**src/rtl/calc_uart_pkg.sv**
```systemverilog
// Shared types and constants for the calculator result UART path.
// ASCII encoding helpers live here so the sequencer stays a pure datapath.
package calc_uart_pkg;

  localparam int DEFAULT_CLKS_PER_BIT = 434;

  localparam logic [7:0] ASCII_BANG = 8'h21;
  localparam logic [7:0] ASCII_CR   = 8'h0D;
  localparam logic [7:0] ASCII_LF   = 8'h0A;
  localparam logic [7:0] ASCII_ZERO = 8'h30;
  localparam logic [7:0] ASCII_A    = 8'h41;

  typedef enum logic [2:0] {IDLE, START, DATA, STOP, NEXT} state_t;

  typedef struct packed {
    logic [15:0] data;
    logic        ovf;
  } result_t;

  function automatic logic [7:0] hex_ascii(input logic [3:0] nib);
    logic [7:0] c;
    c = (nib < 4'd10) ? ASCII_ZERO + {4'd0, nib}
                      : ASCII_A + ({4'd0, nib} - 8'd10);
    return c;
  endfunction

  // Character idx of the message for result r: 4 hex digits, optional '!', CR, LF.
  function automatic logic [7:0] msg_char(input result_t r, input logic [2:0] idx);
    logic [7:0] c;
    case (idx)
      3'd0:    c = hex_ascii(r.data[15:12]);
      3'd1:    c = hex_ascii(r.data[11:8]);
      3'd2:    c = hex_ascii(r.data[7:4]);
      3'd3:    c = hex_ascii(r.data[3:0]);
      3'd4:    c = r.ovf ? ASCII_BANG : ASCII_CR;
      3'd5:    c = r.ovf ? ASCII_CR : ASCII_LF;
      default: c = ASCII_LF;
    endcase
    return c;
  endfunction

  function automatic logic [2:0] last_idx(input result_t r);
    return r.ovf ? 3'd6 : 3'd5;
  endfunction

endpackage

```
**src/rtl/result_ascii_tx_if.sv**
```systemverilog
// Result-in / serial-out signal bundle for result_ascii_tx.
interface result_ascii_tx_if;
  logic        start;
  logic [15:0] data;
  logic        overflow;
  logic        tx;
  logic        busy;

  modport master (output start, data, overflow, input tx, busy);
  modport slave  (input start, data, overflow, output tx, busy);
endinterface

```
**src/rtl/uart_byte_tx.sv**
```systemverilog
// 8N1 byte serializer with a valid/ready byte handshake.
// ready is offered in IDLE and in NEXT (last stop-bit cycle) so frames can abut.
module uart_byte_tx
  import calc_uart_pkg::*;
#(
  parameter int CLKS_PER_BIT = DEFAULT_CLKS_PER_BIT
) (
  input  logic       clock,
  input  logic       reset,
  input  logic [7:0] tx_byte,
  input  logic       valid,
  output logic       ready,
  output logic       active,
  output logic       tx
);

  localparam int TW = (CLKS_PER_BIT > 2) ? $clog2(CLKS_PER_BIT) : 1;
  localparam logic [TW-1:0] T_LAST = TW'(CLKS_PER_BIT - 1);
  localparam logic [TW-1:0] T_STOP = TW'(CLKS_PER_BIT - 2);

  state_t          state, state_n;
  logic [TW-1:0]   tmr, tmr_n;
  logic [2:0]      bit_idx, bit_idx_n;
  logic [7:0]      shreg, shreg_n;
  logic            tx_q, tx_n;

  always_ff @(posedge clock or posedge reset) begin
    if (reset) begin
      state   <= IDLE;
      tmr     <= '0;
      bit_idx <= '0;
      shreg   <= '0;
      tx_q    <= 1'b1;
    end else begin
      state   <= state_n;
      tmr     <= tmr_n;
      bit_idx <= bit_idx_n;
      shreg   <= shreg_n;
      tx_q    <= tx_n;
    end
  end

  always_comb begin
    state_n   = state;
    tmr_n     = tmr;
    bit_idx_n = bit_idx;
    shreg_n   = shreg;
    tx_n      = tx_q;
    ready     = 1'b0;
    case (state)
      IDLE, NEXT: begin
        ready = 1'b1;
        tmr_n = '0;
        tx_n  = 1'b1;
        if (valid) begin
          state_n = START;
          shreg_n = tx_byte;
          tx_n    = 1'b0;
        end else begin
          state_n = IDLE;
        end
      end
      START: begin
        if (tmr == T_LAST) begin
          tmr_n     = '0;
          state_n   = DATA;
          bit_idx_n = '0;
          tx_n      = shreg[0];
        end else begin
          tmr_n = tmr + 1'b1;
        end
      end
      DATA: begin
        if (tmr == T_LAST) begin
          tmr_n = '0;
          if (bit_idx == 3'd7) begin
            state_n   = STOP;
            bit_idx_n = '0;
            tx_n      = 1'b1;
          end else begin
            bit_idx_n = bit_idx + 3'd1;
            shreg_n   = {1'b0, shreg[7:1]};
            tx_n      = shreg[1];
          end
        end else begin
          tmr_n = tmr + 1'b1;
        end
      end
      STOP: begin
        // The stop bit's final cycle is spent in NEXT, where the follow-on byte is taken.
        tmr_n = tmr + 1'b1;
        if (tmr == T_STOP) state_n = NEXT;
      end
      default: state_n = IDLE;
    endcase
  end

  assign tx     = tx_q;
  assign active = (state != IDLE);

endmodule

```
**src/rtl/result_ascii_tx.sv**
```systemverilog
// Turns each calculator result into "HHHH[!]\r\n" on a UART line.
// Holds the current message, its character index, and a one-deep pending slot.
module result_ascii_tx
  import calc_uart_pkg::*;
#(
  parameter int CLKS_PER_BIT = DEFAULT_CLKS_PER_BIT
) (
  input  logic              clock,
  input  logic              reset,
  result_ascii_tx_if.slave  bus
);

  result_t     cur, pend, incoming;
  logic        pend_vld;
  logic        msg_active;
  logic [2:0]  char_idx;

  logic [7:0]  byte_val;
  logic        byte_valid, byte_ready, tx_active, tx_w;
  logic        launch_pend, launch_new, fire, store_pend;

  assign incoming = {bus.data, bus.overflow};

  always_comb begin
    launch_pend = !msg_active && pend_vld;
    launch_new  = !msg_active && !pend_vld && !tx_active && bus.start;
    byte_valid  = msg_active || launch_pend || launch_new;
    byte_val    = msg_active  ? msg_char(cur, char_idx) :
                  launch_pend ? msg_char(pend, 3'd0)    :
                                msg_char(incoming, 3'd0);
    fire        = byte_valid && byte_ready;
    // Any start not launched straight from idle lands in the pending slot.
    store_pend  = bus.start && !(fire && launch_new);
  end

  always_ff @(posedge clock or posedge reset) begin
    if (reset) begin
      cur        <= '0;
      pend       <= '0;
      pend_vld   <= 1'b0;
      msg_active <= 1'b0;
      char_idx   <= '0;
    end else begin
      if (fire) begin
        if (msg_active) begin
          if (char_idx == last_idx(cur)) begin
            msg_active <= 1'b0;
            char_idx   <= '0;
          end else begin
            char_idx <= char_idx + 3'd1;
          end
        end else begin
          msg_active <= 1'b1;
          char_idx   <= 3'd1;
          cur        <= launch_pend ? pend : incoming;
        end
      end
      if (store_pend) begin
        pend     <= incoming;
        pend_vld <= 1'b1;
      end else if (fire && launch_pend) begin
        pend_vld <= 1'b0;
      end
    end
  end

  uart_byte_tx #(.CLKS_PER_BIT(CLKS_PER_BIT)) u_byte_tx (
    .clock   (clock),
    .reset   (reset),
    .tx_byte (byte_val),
    .valid   (byte_valid),
    .ready   (byte_ready),
    .active  (tx_active),
    .tx      (tx_w)
  );

  assign bus.tx   = tx_w;
  assign bus.busy = tx_active || pend_vld || msg_active;

endmodule

```
**src/flat_wrapper.sv**
```systemverilog
// flat-port wrapper written by rule: the top's interface ports become plain ports
module result_ascii_tx_flat import calc_uart_pkg::*;
#(
  parameter int CLKS_PER_BIT = DEFAULT_CLKS_PER_BIT
)
  (clock, reset, bus_start, bus_data, bus_overflow, bus_tx, bus_busy);
  result_ascii_tx_if bus_i ();
  input  logic clock;
  input  logic reset;
  input wire logic [$bits(bus_i.start)-1:0] bus_start;
  input wire logic [$bits(bus_i.data)-1:0] bus_data;
  input wire logic [$bits(bus_i.overflow)-1:0] bus_overflow;
  output wire logic [$bits(bus_i.tx)-1:0] bus_tx;
  output wire logic [$bits(bus_i.busy)-1:0] bus_busy;
  assign bus_i.start = bus_start;
  assign bus_i.data = bus_data;
  assign bus_i.overflow = bus_overflow;
  assign bus_tx = bus_i.tx;
  assign bus_busy = bus_i.busy;
  result_ascii_tx #(.CLKS_PER_BIT(CLKS_PER_BIT)) u_core (.clock(clock), .reset(reset), .bus(bus_i));
endmodule
```
**config.mk**
```make
export PLATFORM = asap7
export DESIGN_NAME = result_ascii_tx_flat
export DESIGN_NICKNAME = d
export VERILOG_FILES = /design/src/rtl/calc_uart_pkg.sv /design/src/rtl/result_ascii_tx_if.sv /design/src/rtl/uart_byte_tx.sv /design/src/rtl/result_ascii_tx.sv /design/src/flat_wrapper.sv
export SDC_FILE = /design/constraint.sdc
export NUM_CORES = 1
export LEC_CHECK = 0
export CORE_UTILIZATION = 59
export CORNER = TC
export CTS_BUF_LIST = BUFx8_ASAP7_75t_R
export CTS_CLUSTER_SIZE = 40
export DETAILED_ROUTE_END_ITERATION = 10
export DONT_BUFFER_PORTS = 1
export GPL_TIMING_DRIVEN = 1
export PLACE_DENSITY_LB_ADDON = 0.05
export SYNTH_ARGS = -nofsm -noshare
export SYNTH_HDL_FRONTEND = slang
export SYNTH_SLANG_ARGS = --single-unit
```
**constraint.sdc**
```tcl
# times in ps, capacitances in fF
create_clock -name clock -period 310 [get_ports clock]
set_input_delay 31 -clock clock [delete_from_list [all_inputs] [get_ports clock]]
set_output_delay 31 -clock clock [all_outputs]
set_load 0.5 [all_outputs]
```
==> impl_metrics.ini, run 1 <==
[cells_and_area]
antennaDiodeCount = 0
drive_above_1_share_pct = 32.8
final_cell_area_um2 = 67.1
areaGrowthSynthToFinish_pct = 17.4
fin_util_pct = 70.7
nNetsFinal = 546

[critical_path]
reg2reg_to = u_core.u_byte_tx.tmr[8]
arrival_ps = 332
crit_required_ps = 345
reg2reg_from = u_core.u_byte_tx.state[2]
critPathMaxFanout = 5
cp_slowest_cell = DFFASRHQNx1
reg2reg_depth = 7
worstSetupStartpointType = flip-flop
max_stage_delay_ps = 72
crit_path_end_kind = flip-flop
critPathKind = reg2reg
ff2ff_setup_slack_ps = 12
crit_chain = BUFx3 > AOI21x1 > OR5x1 > OR3x1 > OR2x2 > OAI21x1 > AND3x2

[drt]
viasPerCell = 7.06
wl_m4_um = 123
routed_wirelength_mm = 1.12
post-route-drc-count = 0
drtAntennaViolNets = 0
m3_length_um = 524
first_iter_violations = 141
dr.pass1.iters = 4
num_vias = 4255
wl_m2_um = 440
wl_per_cell_um = 1.86

[pwr]
power_frac_seq_pct = 42.5
p_sw_share_pct = 28.9
p_per_area_mw_per_mm2 = 6670
power.switching_w = 0.000129
worst_ir_drop_vdd_mv = 2.81
clkPwrFrac_pct = 46.8
leakagePower_nw = 59.2
p_int_w = 0.000318
pwr-share-comb_pct = 10.7

[yosys]
syn-cell-area_um2 = 57.2
synthCells = 417
synth_top_area_share_pct = 41.1
ys_ff_latch = 62
syn_avg_cell_area_um2 = 0.137
yosysTopAreaCell = DFFASRHQNx1
yosysWarnings = 1
ys.flop_type = DFFASRHQNx1
synth-seq-area-share_pct = 41.1
synth_area_leaders = DFFASRHQNx1, NAND2x1, OA21x2
synthArstFlopShare_pct = 100
yosysMostFrequentCell = DFFASRHQNx1
yosys-top-cells-count = DFFASRHQNx1, NAND2x1, INVx1
synth_cell_types = 36

[sta]
whs_ps = 1.71
rsz0062_at_grt = false
setup_viol = 0
final_max_slew_viol_count = 0
fmax_mhz = 3360
finClkSkew_ps = 3.50
hold_viol_final = 0
max_slew_margin_pct = 48.5
period_share_pct = 96.0
fin_crit_ps = 298
worstMarginPinSlew_ps = 165
worst_slack_ps = 12.3
tns_ps = 0

[clock_tree]
tritoncts = done
clock_sinks = 62
cts_made_buffers = 9
path_clk_slew_ps = 15
ctsLongestPathBuffers = 2
htree_num_levels = 3
clockRootBuffer = BUFx8
clk_latency_ps = 54

[die]
die_h_um = 11.8
die_area_um2 = 140
core_um2 = 95.0
std_cell_rows = 36
die_w_um = 11.8
top_level_ports = 22
floorplan.initialDensity_pct = 60.2

[place]
io_buffer_count = 0
placed_area_um2 = 62.1
place.gp.congestion = 0.650
dpl_worst_slack_ps = 20.5
dp_hpwl_um = 818

[min_path]
hold_depth = 2
min_delay_worst_endpoint = u_core.pend[11]
hold_class = in2reg
min_from = bus_data[10]

[global_routing]
grt_usage_pct = 9.94
grt-ovfl-total = 0
grt_pass1_vias = 3708
grt_start_max_net_pins = 38
grt_pass1_wl_mm = 1.78

[run_status]
status = completed

[flow_run]
maxCapViolations = 0
==> flip-flops by register name, indices dropped and copies added (netlist names) <==
signal	flops
u_core.cur	17
u_core.u_byte_tx.state	3
u_core.pend_vld	1
u_core.pend	17
u_core.u_byte_tx.tx	1
u_core.u_byte_tx.bit_idx	3
u_core.char_idx	3
u_core.msg_active	1
u_core.u_byte_tx.tmr	9
u_core.u_byte_tx.shreg	7
==> power by group through the flow <==
stage | Combinational (W) | Sequential (W) | Clock, W
after floorplan | 0.0000339 | 0.000194 | 0
after global placement | 0.0000379 | 0.000194 | 0
after detailed placement | 0.0000381 | 0.000194 | 0
after CTS | 0.0000454 | 0.000190 | 0.000211
after global routing | 0.0000503 | 0.000190 | 0.000219
final | 0.0000480 | 0.000190 | 0.000209
==> logic make-up after synthesis <==
kind of cell              after synthesis  synth area share (%)
DFF                                    62                  41.1
AOI/OAI and AO/OA                     139                  27.1
other                                   1                0.0765
and+or+nand+nor                       141                  22.5
buffers and inverters                  66                  7.06
xor gates and xnor gates                8                  2.24
==> layer usage <==
layer  vias to the layer above  part of all wire [%]  global-route usage (%)
M2                        2334                    39                    25.3
M5                           0                   2.8                    2.44
M7                           -                     0                       0
M6                           0                     0                       0
M4                          34                    11                    3.05
M3                         259                    47                    18.4
M1                        1628                     -                       -
==> critical path, delay by kind of cell (launching register included) <==
kind / cells / cell delay, ps
buffers and inverters: 1 / 28
AO/OA/AOI/OAI: 2 / 28
AND/OR/NAND/NOR: 4 / 152
flip-flops: 1 / 72
==> cells in the final DEF, fill, tap and decap left out, types with 7 or more instances in the layout <==
| master | instances |
|---|---|
| OA211x2 | 24 |
| OA21x2 | 35 |
| AND2x2 | 14 |
| BUFx8 | 9 |
| BUFx3 | 26 |
| OR3x1 | 20 |
| BUFx2 | 36 |
| INVx1 | 36 |
| AO21x1 | 26 |
| AND3x1 | 22 |
| OAI21x1 | 11 |
| NAND2x1 | 42 |
| OR4x1 | 12 |
| AOI21x1 | 28 |
| DFFASRHQNx1 | 62 |
| AND4x1 | 7 |
| NOR2x1 | 11 |
| TIEHIx1 | 62 |
==> layout make-up <==
type,count,area (µm²)
Timing Repair Buffer,65,5.34
Sequential cell,62,23.5
Inverter,38,1.69
Multi-Input combinational cell,288,29.6
Clock inverter,7,0.598
Tap cell,72,2.10
Clock buffer,9,1.57
Fill cell,492,27.9
Tie cell,62,2.71
==> how the worst max path moves through the flow <==
stage	start	to	slack, ps
2_1_floorplan	u_core.u_byte_tx.state[2]	u_core.u_byte_tx.shreg[5]	11
3_3_place_gp	u_core.cur[8]	u_core.u_byte_tx.shreg[0]	23
3_5_place_dp	u_core.u_byte_tx.state[0]	u_core.u_byte_tx.tmr[8]	20
4_1_cts	u_core.u_byte_tx.state[2]	u_core.pend[1]	8
5_1_grt	u_core.u_byte_tx.state[2]	u_core.u_byte_tx.tmr[8]	4
6_report	u_core.u_byte_tx.state[2]	u_core.u_byte_tx.tmr[8]	12
==> through the flow <==
stage / total power [W] / cells
finish: 0.000448 / 603
global route: 0.000459 / 603
CTS: 0.000447 / 592
detailed placement: 0.000233 / 549
global placement: 0.000232 / 549
floorplan: 0.000228 / 478
==> what timing repair did <==
action,CTS,global route
hold buffers,27,9
setup buffers,0,2
hold endpoints to repair,41,9
resized for setup,0,1
endpoints found under the setup margin,0,3
Note: power is estimated with default switching activity, not from simulation.
==> run 2: changes to the inputs <==
Settings changed: CORE_UTILIZATION 59 to 35.
==> run 2 against run 1 <==
Die area rose by 56%. Clock power rose by 4%. Sequential power hardly changed. First-iteration DRC count up 9.9%. Critical path depth unchanged. Power is 2.0% higher. Worst setup slack got worse by 3.9 ps. Maximum frequency fell by 1.3%. Utilization fell by 28 points. Cell count increased by 4.3%. Sequential share of layout area decreased by 0.57 points. Non-clock buffer count up 4. Critical path type unchanged. Critical endpoint is now u_core.pend[7].
==> impl_metrics.ini, run 2 (synthesis results as in run 1) <==
[clock_tree]
path_clk_slew_ps = 15
clk_latency_ps = 54
tritoncts = done
cts_made_buffers = 9
ctsLongestPathBuffers = 2
clock_sinks = 62
htree_num_levels = 3
clockRootBuffer = BUFx8

[sta]
max_slew_margin_pct = 73.1
final_max_slew_viol_count = 0
rsz0062_at_grt = false
hold_viol_final = 0
fmax_mhz = 3320
fin_crit_ps = 302
setup_viol = 0
worstMarginPinSlew_ps = 86.1
finClkSkew_ps = 2.89
tns_ps = 0
period_share_pct = 97.3
worst_slack_ps = 8.48

[place]
place.gp.congestion = 0.553
placed_area_um2 = 63.2
dp.cells = 575
dpl_worst_slack_ps = 16.3
dp_hpwl_um = 929
io_buffer_count = 0

[min_path]
hold_class = in2reg

[global_routing]
grt-ovfl-total = 0
grt_pass1_wl_mm = 2.04
grt_start_max_net_pins = 46
grt_pass1_vias = 3950
grt_usage_pct = 7.61

[critical_path]
worstSetupStartpointType = flip-flop
crit_path_frequent_cell = NAND2x1
path_delay_family = simple AND/OR/NAND/NOR gates
critPathKind = reg2reg
cp_slowest_cell = DFFASRHQNx1
crit_required_ps = 346
crit_buf_inv = 3
critPathMaxFanout = 31
crit_path_end_kind = flip-flop
crit_chain = BUFx3 > NAND2x1 > OR3x2 > NAND2x1 > BUFx6f > OA21x2 > BUFx2
max_stage_delay_ps = 67
arrival_ps = 337

[cells_and_area]
antennaDiodeCount = 0
drive_above_1_share_pct = 33.1
areaGrowthSynthToFinish_pct = 19.3
nNetsFinal = 550
top_regs = u_core.cur (17), u_core.pend (17), u_core.u_byte_tx.tmr (9)
final_cell_area_um2 = 68.2
final_cell_mix = DFFASRHQNx1, TIEHIx1, NAND2x1, INVx1, BUFx2
final_cells = 629

[die]
die_h_um = 14.8
die_w_um = 14.8
die_area_um2 = 218
std_cell_rows = 47
floorplan.initialDensity_pct = 35.4
top_level_ports = 22
core_um2 = 162

[drt]
wl_per_cell_um = 2.07
viasPerCell = 6.83
dr.pass1.iters = 3
num_vias = 4295
first_iter_violations = 155
drtAntennaViolNets = 0
post-route-drc-count = 0
routed_wirelength_mm = 1.30

[pwr]
totalPowerFinal_w = 0.000457
leakagePower_nw = 60.2
worst_ir_drop_vdd_mv = 2.50
p_per_area_mw_per_mm2 = 6690

[flow_run]
maxCapViolations = 0

[run_status]
status = completed
-- run 2: worst paths after layout --
kind / start / endpoint / slack [ps] / depth (start not counted)
max in group asynchronous: reset / u_core.u_byte_tx.tmr[6] / 231 / 5
worst min register to register: u_core.u_byte_tx.bit_idx[2] / u_core.u_byte_tx.bit_idx[2] / 58 / 1
worst max-delay path: u_core.u_byte_tx.state[0] / u_core.pend[7] / 8 / 7
worst max register to register: u_core.u_byte_tx.state[0] / u_core.pend[7] / 8 / 7
min in group asynchronous: reset / u_core.u_byte_tx.tx / 12 / 4
worst min-delay path: bus_data[7] / u_core.cur[8] / 2 / 3
-- run 2: metrics by stage --
step / hold WS (ps) / util, %
finish: 2.18 / 42.2
detailed placement: 33.7 / 39.1
CTS: 0.177 / 42.0
floorplan: 41.7 / -
global placement: 33.4 / 39.1
global route: 0.213 / 42.2
-- run 2: worst min-delay path, delay by kind of cell --
kind | cells | cell delay [ps]
simple gates | 1 | 8
compound gates | 2 | 31
-- run 2: layout make-up --
cell class                 count  area, µm²
fill                         865       93.5
multi-input combinational    288       29.6
sequential                    62       23.5
timing repair buffer          69       5.73
tap                           94       2.74
tie                           62       2.71
clock buffer                  11       1.92
inverter                      38       1.71
clock inverter                 5      0.306
-- run 2: layer usage --
layer  GRT usage, %  routed length, µm
M2             19.0                579
M3             14.3                612
M4             1.85                 80
M5             2.19                 29
M6                0                  0
M7                0                  0
-- run 2: where the power goes --
part	internal [W]	switching [W]
registers	0.000186	0.00000430
clock network	0.000125	0.0000928
logic	0.0000241	0.0000251
total	0.000335	0.000122
-- run 2: timing repair --
action,in CTS,in global routing
setup endpoints to repair,0,10
setup buffers,0,1
resized for setup,0,2
hold buffers,35,2
endpoints found under the hold margin,35,2
==> run 3: changes to the inputs <==
--- a/config.mk
+++ b/config.mk
@@ -10,2 +10,3 @@
 export CTS_BUF_LIST = BUFx8_ASAP7_75t_R
+export CTS_CLUSTER_DIAMETER = 10
 export CTS_CLUSTER_SIZE = 40
==> constraint.sdc (replaced) <==
# times in ps, capacitances in fF
create_clock -name clock -period 310 [get_ports clock]
set_input_delay 15.5 -clock clock [delete_from_list [all_inputs] [get_ports clock]]
set_output_delay 15.5 -clock clock [all_outputs]
set_load 0.5 [all_outputs]
==> run 3 against run 2 <==
Cell count increased by 0.48%. Die area is the same. Sequential share of layout area down 0.14 points. Global-route usage shrank 0.095 points. Largest power group unchanged. Via count barely moved. Combinational power is 4.5% higher. Critical path type unchanged. Power is 1.5% higher. Count of clock-buffer cells in the layout up 1.
==> impl_metrics.ini, run 3 (synthesis results as in run 1) <==
[critical_path]
crit_required_ps = 345
crit_path_end_kind = flip-flop
crit_chain = BUFx3 > NAND2x1 > OR3x2 > NAND2x1 > BUFx6f > OA21x2 > BUFx2
startpoint = u_core.u_byte_tx.state[0]
arrival_ps = 337
reg2reg_depth = 7
reg2reg_to = u_core.pend[2]
worstSetupStartpointType = flip-flop
cp_slowest_cell = DFFASRHQNx1
critPathKind = reg2reg
max_stage_delay_ps = 68
critPathMaxFanout = 31
reg2reg_from = u_core.u_byte_tx.state[0]
crit_path_frequent_cell = NAND2x1
ff2ff_setup_slack_ps = 8

[flow_run]
maxCapViolations = 0

[run_status]
status = completed

[pwr]
leakagePower_nw = 60.6
p_per_area_mw_per_mm2 = 6770
worst_ir_drop_vdd_mv = 2.20
totalPowerFinal_w = 0.000464
p_int_w = 0.000344
power.switching_w = 0.000120
pwr-share-comb_pct = 11.1
power_frac_seq_pct = 41.1
p_sw_share_pct = 25.9
clkPwrFrac_pct = 47.8

[sta]
finClkSkew_ps = 3.37
tns_ps = 0
fin_crit_ps = 302
final_max_slew_viol_count = 0
period_share_pct = 97.5
fmax_mhz = 3310
setup_viol = 0
worstMarginPinSlew_ps = 87.9
rsz0062_at_grt = false
max_slew_margin_pct = 72.5
hold_viol_final = 0

[min_path]
hold_class = in2reg
min_from = bus_data[7]
hold_depth = 3
min_delay_worst_endpoint = u_core.pend[8]

[drt]
first_iter_violations = 131
post-route-drc-count = 0
dr.pass1.iters = 4
wl_per_cell_um = 2.02
routed_wirelength_mm = 1.28
num_vias = 4299
drtAntennaViolNets = 0
viasPerCell = 6.80

[cells_and_area]
antennaDiodeCount = 0
final_cell_mix = DFFASRHQNx1, TIEHIx1, NAND2x1, INVx1, BUFx2
areaGrowthSynthToFinish_pct = 19.8
nNetsFinal = 553
final_cell_area_um2 = 68.5
drive_above_1_share_pct = 32.9
fin_util_pct = 42.4
top_regs = u_core.cur (17), u_core.pend (17), u_core.u_byte_tx.tmr (9)

[global_routing]
grt_usage_pct = 7.52
grt_start_max_net_pins = 32
grt_pass1_vias = 3879
grt_pass1_wl_mm = 2.02
grt-ovfl-total = 0

[place]
placed_area_um2 = 63.3
place.gp.congestion = 0.553
io_buffer_count = 0
dp_hpwl_um = 925

[clock_tree]
cts_made_buffers = 9
clock_sinks = 62
ctsLongestPathBuffers = 2
path_clk_slew_ps = 16
clockRootBuffer = BUFx8
clk_latency_ps = 54
tritoncts = done
htree_num_levels = 3

[die]
top_level_ports = 22
die_area_um2 = 218
die_w_um = 14.8
die_h_um = 14.8
core_um2 = 162
std_cell_rows = 47
floorplan.initialDensity_pct = 35.4
-- run 3: power groups by stage --
stage	registers [W]	logic [W]	clock network, W
after global routing	0.000191	0.0000545	0.000233
after CTS	0.000190	0.0000513	0.000225
final	0.000190	0.0000515	0.000222
after detailed placement	0.000194	0.0000390	0
after floorplan	0.000194	0.0000339	0
after global placement	0.000194	0.0000388	0
-- run 3: worst max-delay path by stage --
| stage | end | depth (start not counted) |
|---|---|---|
| 3_3_place_gp | u_core.u_byte_tx.shreg[0] | 6 |
| 3_5_place_dp | u_core.u_byte_tx.bit_idx[1] | 5 |
| 2_1_floorplan | u_core.u_byte_tx.shreg[5] | 7 |
| 5_1_grt | u_core.u_byte_tx.tmr[8] | 7 |
| 4_1_cts | u_core.pend[2] | 6 |
| 6_report | u_core.pend[2] | 7 |
-- run 3: repair_timing --
action | 4_1_cts | 5_1_grt
hold endpoints to repair | 50 | 0
endpoints found under the setup margin | 0 | 11
gates resized for setup | 0 | 1
setup buffers | 0 | 2
hold buffers | 38 | 0
-- run 3: layout make-up --
type	count	area (µm²)
Tap cell	94	2.74
Inverter	38	1.69
Timing Repair Buffer	72	5.98
Fill cell	855	93.2
Tie cell	62	2.71
Sequential cell	62	23.5
Clock buffer	12	2.10
Clock inverter	4	0.175
Multi-Input combinational cell	288	29.6
-- run 3: worst max-delay path, delay by kind of cell, from the launching register on --
kind / cells / cell delay (ps)
AO/OA/AOI/OAI: 1 / 36
buffers and inverters: 3 / 77
flip-flops: 1 / 68
AND/OR/NAND/NOR: 3 / 78
-- run 3: per-layer routing --
metal | global-route usage [%] | wire [µm]
M7 | 0 | 0
M3 | 14.2 | 613
M6 | 0 | 0
M5 | 2.38 | 28
M4 | 2.01 | 71
M2 | 18.3 | 563
-- run 3: per-stage QoR --
stage	instances	worst slack, ps	hold slack [ps]
global route	632	3.63	1.06
floorplan	478	11.4	26.2
finish	632	7.66	3.04
CTS	630	5.01	1.24
detailed placement	576	16.7	22.2
global placement	576	19.3	20.9
